**config.mk**
```make
export PLATFORM = asap7
export DESIGN_NAME = xb_wb_arbiter
export DESIGN_NICKNAME = d
export VERILOG_FILES = /design/src/rtl/xb_pkg.sv /design/src/rtl/xb_wb_fifo.sv /design/src/rtl/xb_wb_arbiter.sv
export SDC_FILE = /design/constraint.sdc
export NUM_CORES = 1
export LEC_CHECK = 0
export BUFFER_PORTS_ARGS = -buffer_cell BUFx2_ASAP7_75t_R
export CORE_ASPECT_RATIO = 1.2
export CORE_MARGIN = 1
export CORE_UTILIZATION = 51
export CORNER = TC
export DETAILED_ROUTE_END_ITERATION = 8
export PLACE_DENSITY = 0.72
export SKIP_CTS_REPAIR_TIMING = 1
export SLEW_MARGIN = 20
export SYNTH_ARGS = -nofsm -noshare
export SYNTH_HDL_FRONTEND = slang
export SYNTH_HIERARCHICAL = 1
export SYNTH_MINIMUM_KEEP_SIZE = 0
export SYNTH_SLANG_ARGS = --single-unit
```
**constraint.sdc**
```tcl
# times in ps, capacitances in fF
create_clock -name clk_xb -period 610 [get_ports clk_xb]
set_clock_uncertainty 10 [all_clocks]
set_input_delay 91.5 -clock clk_xb [delete_from_list [all_inputs] [get_ports clk_xb]]
set_output_delay 91.5 -clock clk_xb [all_outputs]
set_load 1 [all_outputs]
```
**src/rtl/xb_pkg.sv**
```systemverilog
// Shared definitions for the writeback arbiter: source indices, the buffered
// entry layout at the default widths, and the round-robin advance helper.
package xb_pkg;

  localparam int SRC_ALU = 0;
  localparam int SRC_MUL = 1;
  localparam int SRC_SHF = 2;
  localparam int NUM_SRC = 3;

  localparam int XB_DATA_WIDTH    = 16;
  localparam int XB_ADDRESS_WIDTH = 4;

  // One buffered result: destination register and the data to write there.
  typedef struct packed {
    logic [XB_ADDRESS_WIDTH-1:0] wadd;
    logic [XB_DATA_WIDTH-1:0]    dt;
  } xb_entry_t;

  // Source that follows src in ALU -> MUL -> SHF -> ALU order.
  function automatic logic [1:0] rr_next(input logic [1:0] src);
    return (src == 2'(NUM_SRC - 1)) ? 2'(SRC_ALU) : src + 2'd1;
  endfunction

endpackage

```
**src/rtl/xb_wb_fifo.sv**
```systemverilog
// Small synchronous FIFO buffering one execution source's results.
// full/empty come straight from the occupancy register, so the source-facing
// ready never depends on the source's own valid.
module xb_wb_fifo #(
  parameter int WIDTH = 20,
  parameter int DEPTH = 2
) (
  input  logic             clk_xb,
  input  logic             rst_xb,
  input  logic             push,
  input  logic             pop,
  input  logic [WIDTH-1:0] din,
  output logic             full,
  output logic             empty,
  output logic [WIDTH-1:0] head
);

  localparam int PW = (DEPTH > 1) ? $clog2(DEPTH) : 1;
  localparam int CW = $clog2(DEPTH) + 1;

  logic [WIDTH-1:0] mem [DEPTH];
  logic [PW-1:0]    rd_ptr;
  logic [PW-1:0]    wr_ptr;
  logic [CW-1:0]    count;
  logic             do_push;
  logic             do_pop;

  // A push into a full FIFO is refused even if the same edge pops it.
  assign do_push = push && !full;
  assign do_pop  = pop && !empty;

  assign full  = (count == CW'(DEPTH));
  assign empty = (count == '0);
  assign head  = mem[rd_ptr];

  // Pointers and occupancy; pointers wrap naturally since DEPTH is 2**PW.
  always_ff @(posedge clk_xb) begin
    if (rst_xb) begin
      rd_ptr <= '0;
      wr_ptr <= '0;
      count  <= '0;
    end else begin
      if (do_push) wr_ptr <= wr_ptr + PW'(1);
      if (do_pop)  rd_ptr <= rd_ptr + PW'(1);
      count <= count + CW'(do_push) - CW'(do_pop);
    end
  end

  // Storage array; contents are don't-care while the FIFO is empty.
  always_ff @(posedge clk_xb) begin
    if (do_push) mem[wr_ptr] <= din;
  end

endmodule

```
**src/rtl/xb_wb_arbiter.sv**
```systemverilog
// Writeback arbiter: three per-source FIFOs, round-robin grant, one registered
// register-file write per cycle and a per-register pending-write mask.
//
// Source handshake: a result transfers on a rising edge where vld && rdy.
// rdy is purely a function of the source FIFO's occupancy (count < depth),
// so a source may wait on rdy before raising vld and there is no
// combinational path from any vld to any rdy. A source holds its wadd/dt
// stable while vld is high and rdy is low.
module xb_wb_arbiter
  import xb_pkg::*;
#(
  parameter int DATA_WIDTH    = 16,
  parameter int ADDRESS_WIDTH = 4,
  parameter int FIFO_DEPTH    = 2
) (
  input  logic                        clk_xb,
  input  logic                        rst_xb,
  input  logic                        alu_xb_vld,
  input  logic                        mul_xb_vld,
  input  logic                        shf_xb_vld,
  output logic                        xb_alu_rdy,
  output logic                        xb_mul_rdy,
  output logic                        xb_shf_rdy,
  input  logic [ADDRESS_WIDTH-1:0]    alu_xb_wadd,
  input  logic [ADDRESS_WIDTH-1:0]    mul_xb_wadd,
  input  logic [ADDRESS_WIDTH-1:0]    shf_xb_wadd,
  input  logic [DATA_WIDTH-1:0]       alu_xb_dt,
  input  logic [DATA_WIDTH-1:0]       mul_xb_dt,
  input  logic [DATA_WIDTH-1:0]       shf_xb_dt,
  output logic                        xb_rf_w_En,
  output logic [ADDRESS_WIDTH-1:0]    xb_rf_wadd,
  output logic [DATA_WIDTH-1:0]       xb_rf_dt,
  output logic [2**ADDRESS_WIDTH-1:0] xb_ps_busy
);

  localparam int EW   = ADDRESS_WIDTH + DATA_WIDTH;
  localparam int NREG = 2**ADDRESS_WIDTH;

  logic [NUM_SRC-1:0] src_vld;
  logic [NUM_SRC-1:0] src_push;
  logic [NUM_SRC-1:0] src_pop;
  logic [NUM_SRC-1:0] src_full;
  logic [NUM_SRC-1:0] src_empty;
  logic [EW-1:0]      src_in   [NUM_SRC];
  logic [EW-1:0]      src_head [NUM_SRC];

  logic [1:0]         rr_ptr;
  logic               grant_vld;
  logic [1:0]         grant_src;
  logic [2:0]         cand;
  logic [EW-1:0]      grant_entry;

  logic [NREG-1:0]    busy_set;
  logic [NREG-1:0]    busy_clr;
  logic [NREG-1:0]    busy_next;

  assign src_vld          = {shf_xb_vld, mul_xb_vld, alu_xb_vld};
  assign src_in[SRC_ALU]  = {alu_xb_wadd, alu_xb_dt};
  assign src_in[SRC_MUL]  = {mul_xb_wadd, mul_xb_dt};
  assign src_in[SRC_SHF]  = {shf_xb_wadd, shf_xb_dt};

  assign xb_alu_rdy = ~src_full[SRC_ALU];
  assign xb_mul_rdy = ~src_full[SRC_MUL];
  assign xb_shf_rdy = ~src_full[SRC_SHF];
  assign src_push   = src_vld & ~src_full;

  for (genvar g = 0; g < NUM_SRC; g++) begin : g_src
    xb_wb_fifo #(
      .WIDTH (EW),
      .DEPTH (FIFO_DEPTH)
    ) u_fifo (
      .clk_xb (clk_xb),
      .rst_xb (rst_xb),
      .push   (src_push[g]),
      .pop    (src_pop[g]),
      .din    (src_in[g]),
      .full   (src_full[g]),
      .empty  (src_empty[g]),
      .head   (src_head[g])
    );
  end

  // Round-robin search over non-empty heads, starting at rr_ptr.
  always_comb begin
    grant_vld = 1'b0;
    grant_src = rr_ptr;
    cand      = '0;
    src_pop   = '0;
    for (int k = 0; k < NUM_SRC; k++) begin
      cand = {1'b0, rr_ptr} + 3'(k);
      if (cand >= 3'(NUM_SRC)) cand = cand - 3'(NUM_SRC);
      if (!grant_vld && !src_empty[cand[1:0]]) begin
        grant_vld = 1'b1;
        grant_src = cand[1:0];
      end
    end
    if (grant_vld) src_pop[grant_src] = 1'b1;
  end

  assign grant_entry = src_head[grant_src];

  // Pending mask: set on accept, clear the edge after the write is presented;
  // a same-edge set overrides the clear.
  always_comb begin
    busy_set = '0;
    busy_clr = '0;
    for (int s = 0; s < NUM_SRC; s++) begin
      if (src_push[s]) busy_set[src_in[s][EW-1:DATA_WIDTH]] = 1'b1;
    end
    if (xb_rf_w_En) busy_clr[xb_rf_wadd] = 1'b1;
    busy_next = (xb_ps_busy & ~busy_clr) | busy_set;
  end

  // Output write port, busy mask and round-robin pointer.
  always_ff @(posedge clk_xb) begin
    if (rst_xb) begin
      rr_ptr     <= 2'(SRC_ALU);
      xb_rf_w_En <= 1'b0;
      xb_rf_wadd <= '0;
      xb_rf_dt   <= '0;
      xb_ps_busy <= '0;
    end else begin
      xb_ps_busy <= busy_next;
      xb_rf_w_En <= grant_vld;
      if (grant_vld) begin
        xb_rf_wadd <= grant_entry[EW-1:DATA_WIDTH];
        xb_rf_dt   <= grant_entry[DATA_WIDTH-1:0];
        rr_ptr     <= rr_next(grant_src);
      end
    end
  end

endmodule

```
After elaboration in Yosys (flattened, before gate mapping). Memories as Yosys holds them, arrays and structs flattened. A register that Yosys moved wholly into a read port is not among the register bits. Cells that the tools add are included.

ROM bits: 0. Latch bits: 0. Bits of input ports: 65. Output and inout bits: 40. RAM bits: 120. Logic and storage cells: 138. Register bits after elaboration: 51. Memories: 3.

$add $sub $neg: 18. Reductions and logical operators: 25. $lt $le $gt $ge: 17. Multiply operators: 0. Equal/unequal tests: 4. Shift-type cells: 0. Bitwise gates (word level): 11. Multiplexer cells: 46. Divide/modulo/power cells: 0.

Memory list: g_src[0].u_fifo.mem (words 2, bits a word 20, rd ports 1, clocked after Yosys merged registers in 1, write ports 1, line xb_wb_fifo.sv:21) `logic [WIDTH-1:0] mem [DEPTH];`; g_src[1].u_fifo.mem (words 2, bits a word 20, rd ports 1, clocked after Yosys merged registers in 1, write ports 1, line xb_wb_fifo.sv:21); g_src[2].u_fifo.mem (words 2, bits a word 20, rd ports 1, clocked after Yosys merged registers in 1, write ports 1, line xb_wb_fifo.sv:21).

Operator list (count): 16-bit two-way mux (4); 16-bit bitwise OR (3); 20-bit binary-select mux with 2-bit select (1); 20-bit two-way mux (2); 1-bit two-way mux (23); 4-bit by 5-bit less-than comparator with 1-bit output (second input constant) (4); 16-bit bitwise AND (1); 1-bit demux with 4-bit select (4); 4-bit by 1-bit greater-or-equal comparator with 1-bit output (second input constant) (4); 16-bit NOT (1); 2-bit two-way mux (7); 1-bit logical AND (13); 2-bit by 3-bit less-than comparator with 1-bit output (second input constant) (4); 1-bit logical NOT (9); 2-bit equality test (second input constant) (4); 1-bit adder (second input constant) (6); 2-bit by 1-bit adder with 2-bit output (3); 1-bit binary-select mux with 2-bit select (3); 3-bit by 2-bit greater-or-equal comparator with 1-bit output (second input constant) (2); 2-bit logical NOT (3); 2-bit by 1-bit subtractor with 2-bit output (3); 2-bit subtractor (second input constant) (3); 2-bit by 1-bit adder with 3-bit output (second input constant) (1); 2-bit by 2-bit adder with 3-bit output (second input constant) (1); 10 further kinds (12).

Logic depth before layout (Yosys ltp).
Depth in word-level cells: 19. Depth in mapped cells: 12. Gate-level depth less buffers: 10.

Cells and area by module. Netlist, hierarchy kept.

By module, submodules not included: xb_wb_fifo (cells each 227, instances 3, area each 30.079 µm²); xb_wb_arbiter (cells each 316, instances 1, area each 36.523 µm²).

Worst setup path after synthesis. No wires, ideal clock.

Kind: register -> register. Start: reg g_src[0].u_fifo.count[1]. End: mem g_src[0].u_fifo.mem[0][10]. Clock period less this slack: 333.3 ps. Arrival time: 306.3 ps. Slack: 276.7 ps. Required time: 583.0 ps. Stages on the path, launching flop included: 12. Path through: DFFHQNx1 -> INVx1 -> NAND2x1 -> INVx1 -> INVx1 -> AND2x2 -> BUFx6f -> OA211x2 -> BUFx6f -> BUFx12f -> NOR2x1 -> AO21x2.

Longest elaborated chain between the ends: 6. Elaborated cells on any way between the ends: 7. Classes of those cells: eq/ne (1); mux (2); bitwise (2); reduce/logical (2).

Ends and longest elaborated chain: start: declaration (line xb_wb_fifo.sv:24) `logic [CW-1:0] count;`; start signal: assignment (line xb_wb_fifo.sv:45) `count <= count + CW'(do_push) - CW'(do_pop);`; 2-bit equality test (line xb_wb_fifo.sv:32) `assign full = (count == CW'(DEPTH));`; named net src_full[0] (line xb_wb_arbiter.sv:42) `logic [NUM_SRC-1:0] src_full;`; 3-bit NOT (line xb_wb_arbiter.sv:65) `assign src_push = src_vld & ~src_full;`; 3-bit bitwise AND (line xb_wb_arbiter.sv:65); named net src_push[0] (line xb_wb_arbiter.sv:40) `logic [NUM_SRC-1:0] src_push;`; 1-bit logical AND (line xb_wb_fifo.sv:29) `assign do_push = push && !full;`; 1-bit two-way mux (line xb_wb_fifo.sv:51) `if (do_push) mem[wr_ptr] <= din;`; 1-bit two-way mux (not written as such) (line xb_wb_fifo.sv:51); end: declaration (line xb_wb_fifo.sv:21).

The timed path passes the listed nets, and every way through them passes these cells.

Final worst setup path.
Start: reg g_src[0].u_fifo.count[1]. End: mem g_src[0].u_fifo.mem[0][5].

The elaborated chain is that of the path after synthesis.

==> summary.md <==
| Metric | Value |
|---|---|
| Status | completed |
| Fmax | 2480 MHz |
| Switching pwr | 488 uW |
| Synthesized area | around 130 sq um |
| Fin crit period | 403 ps |
| Reg2reg end | g_src[0].u_fifo/mem[0][5] |
| Critical Path Max Stage Delay | 101 ps |
| Grt ovf | 0 |
| CP dominant cell by count | INVx1 |
| Max_cap viols | 0 |
| Die Ht | 19.3 um |
| Vias in the first global route | 7485 |
| Worst setup endpoint | g_src[0].u_fifo/mem[0][5] |
| Unrepaired setup endpoints after global routing | false |
| First-pass DRT Iterations | 4 |
| Die footprint | between 300 and 400 sq um |
| Seq cells post-synth | 174 |
| Largest net degree at the start of global routing | 42 |
| Die W | 16.4 um |
| Synth top area share | 40.0% |
| Std cell rows | 63 |
| Wl on M2 | 969 um |
| Final GP Congestion | 0.566 |
| Max stage delay cell, worst path | OA211x2 |
| Crit path capture type | register |
| Seq pwr share | 42.3% |
| Final period util | 66.1% |
| Area grow syn2layout | 8.28% |
| Worst-path cell chain | INVx1 > NAND2x1 > INVx1 > INVx1 > AND2x2 > OA211x2 > NOR2x1 > AO21x2 |
| Internal power | about 1.0 mW |
| Clock Root Buffer | BUFx4 |
| H-tree Lvls | 4 |
| Reg2Reg Depth | 8 |
| Nets | 1128 |
| Mapped Cells | 997 |
| First-pass GRT wire length | 3760 um |
| Share of post-route cells with drive strength above 1 | 39.9% |
| Slew HR | 23.6% |
| Sw frac | 31.9% |
| Library cells used by synthesis | 31 |
| Worst reg2reg setup slack | 207 ps |
| Syn_nets | about 1100 |
| Mapped Avg Cell Area | 0.127 sq um |
| CTS Buffer Depth | 2 |
| Slew @ Worst Pin | 244 ps |
| Max VDD drop | 2.89 mV |
| Final hold vios | 0 |
| # IOs | 105 |
| Port bufs | 104 |
| Util after Layout | 56.2% |
| Max Transition Viols Final | 0 |
| Worst EP arrival | roughly 470 ps |
| Combinational power share | around 36% |
| CTS buffer count | 17 |
| Critical path fanouts, max | 41 |
| Cells after DPL | 1170 |
| Synth area leaders | DFFHQNx1 40%, AO21x2 9.4%, NOR2x1 8.8%, OA21x2 7.3%, NAND2x1 5.9% |
| Yosys warnings | 35 |
| Worst-Skew Late Latency | 86 ps |
| Vias | 8322 |
| M3 wire length | 1160 um |
| Multi-input gate area | 61.4 sq um |
| Power per cell area | 11100 nW/um^2 |
| Top_reg_cell synth | DFFHQNx1 |
| M4 WL post-DR | 196 um |
| Fin cells | approximately 1200 |
| Clock Power Share | between 20 and 25% |
| Filler cell count | approximately 1300 |
| Critical path type | reg -> reg |
| Antenna Nets Post-Route | 0 |
| R2r startpoint | g_src[0].u_fifo/count[1] |
| Starting Density | about half |
| Lkg Pwr | around 110 nW |
| Final WL | 2400 um |
| Aggregate global-route resource usage | 9.40% |
| Final Setup Violations | 0 |
| HP Class | in -> reg |
| Yosys top cell by area | DFFHQNx1 |
| Vias per inst | 6.92 |
| CTS tree | built |
| Setup TNS | 0 ps |
| CTS sink cnt | roughly 170 |
| WL/cell | approximately 2.0 um |
| Post-synth ARST share | 0% |
| CP startpoint | g_src[0].u_fifo/count[1] |
| Diodes inserted | 0 |
| Worst-path clk slew | just under 20 ps |
| Core Footprint | 244 sq um |
| Post-synthesis sequential area ratio | 40.0% |
| Starting DRT DRC Count | roughly 170 |
| DRC Markers | 0 |
| Sequential cell area | 50.7 sq um |
| Data required time of the worst path | 677 ps |
| DP HPWL | 1750 um |
| Startpoint types | register |
[state kept, by name (all words and copies together), names as in the netlist, named ones only]
name / flops
g_src.u_fifo/mem: 120
xb_ps_busy: 16
xb_rf_w_En: 1
g_src.u_fifo/count: 6
g_src.u_fifo/rd_ptr: 3
rr_ptr: 2
g_src.u_fifo/wr_ptr: 3
xb_rf_dt: 16
xb_rf_wadd: 4
[worst min path at each step]
stage	from	end	slack (ps)	cells past startpoint
detailed placement	xb_ps_busy[4]	xb_ps_busy[4]	56	2
global route	shf_xb_dt[6]	g_src[2].u_fifo/mem[0][6]	13	2
global placement	xb_ps_busy[4]	xb_ps_busy[4]	56	2
CTS	mul_xb_dt[6]	g_src[1].u_fifo/mem[0][6]	16	2
finish	mul_xb_dt[6]	g_src[1].u_fifo/mem[0][6]	17	2
floorplan	xb_ps_busy[0]	xb_ps_busy[0]	54	2
[cells in the final DEF (no fill, tap or decap), types with 4 or more instances in the layout]
cell          instances
DFFHQNx1            174
INVx1               135
NOR2x1              128
AO21x2              117
BUFx2               104
OA21x2               91
NAND2x1              86
AND2x2               32
AO21x1               32
AO32x1               32
AOI21x1              21
OA211x2              21
BUFx10               17
OR3x1                11
AND3x1                9
OR2x2                 8
OA222x2               8
AO22x1                8
INVx2                 5
AND4x1                5
OR4x1                 5
CKINVDCx6p67          4
[through the flow]
stage               cell area (sq um)  setup slack (ps)  total power [mW]  hold slack (ps)
floorplan                         127               277              1.16             54.3
global placement                  130               222              1.21             55.8
detailed placement                130               218              1.21             55.9
CTS                               137               213              1.53             15.6
global route                      137               190              1.58             12.5
finish                            137               207              1.53             17.2
[power groups by stage]
| stage | Clock, mW | Sequential, mW | Combinational, mW |
|---|---|---|---|
| 5_1_grt | 0.340 | 0.653 | 0.582 |
| 3_3_place_gp | 0 | 0.659 | 0.548 |
| 2_1_floorplan | 0 | 0.646 | 0.511 |
| 3_5_place_dp | 0 | 0.659 | 0.551 |
| 6_report | 0.328 | 0.645 | 0.553 |
| 4_1_cts | 0.330 | 0.646 | 0.554 |
[synthesized netlist by cell type, types with 3 or more instances]
| cell | instances |
|---|---|
| DFFHQNx1 | 174 |
| INVx1 | 135 |
| NOR2x1 | 128 |
| AO21x2 | 117 |
| OA21x2 | 91 |
| NAND2x1 | 86 |
| AND2x2 | 32 |
| AO21x1 | 32 |
| AO32x1 | 32 |
| BUFx2 | 23 |
| BUFx6f | 23 |
| AOI21x1 | 21 |
| OA211x2 | 21 |
| BUFx12f | 12 |
| OR3x1 | 11 |
| AND3x1 | 9 |
| AO22x1 | 8 |
| OA222x2 | 8 |
| OR2x2 | 8 |
| AND4x1 | 5 |
| INVx2 | 5 |
| OR4x1 | 5 |
| XOR2x2 | 3 |
[worst max-delay path: cells and delay by family (launching register included)]
| kind | cells | cell delay [ps] |
|---|---|---|
| AND/OR/NAND/NOR | 3 | 92 |
| AO/OA/AOI/OAI | 2 | 132 |
| flip-flops | 1 | 69 |
| buffers and inverters | 3 | 77 |
[metal layers]
layer | share of wire, % | GRT usage (%) | up-vias
M6 | 0 | 0 | 0
M7 | 0 | 0 | -
M5 | 3.2 | 2.82 | 0
M3 | 48 | 18.8 | 389
M1 | - | - | 3432
M2 | 40 | 21.9 | 4434
M4 | 8.2 | 2.39 | 67
[layout make-up]
| type | instances | share of cell area [%] |
|---|---|---|
| inverter | 141 | 4.58 |
| timing repair buffer | 107 | 5.71 |
| sequential | 174 | 37.0 |
| multi-input combinational | 622 | 44.7 |
| clock inverter | 11 | 1.81 |
| tap | 126 | 2.68 |
| clock buffer | 21 | 3.56 |
[logic make-up (layout without fill, tap and decap cells)]
| kind of cell | Yosys count | count (layout) | share of synthesized area [%] |
|---|---|---|---|
| compound gates | 334 | 334 | 28.2 |
| flops | 174 | 174 | 40.0 |
| buf+inv | 201 | 280 | 11.6 |
| simple gates | 285 | 285 | 19.8 |
| xor+xnor | 3 | 3 | 0.380 |
Power figures use the tool's default switching activity.
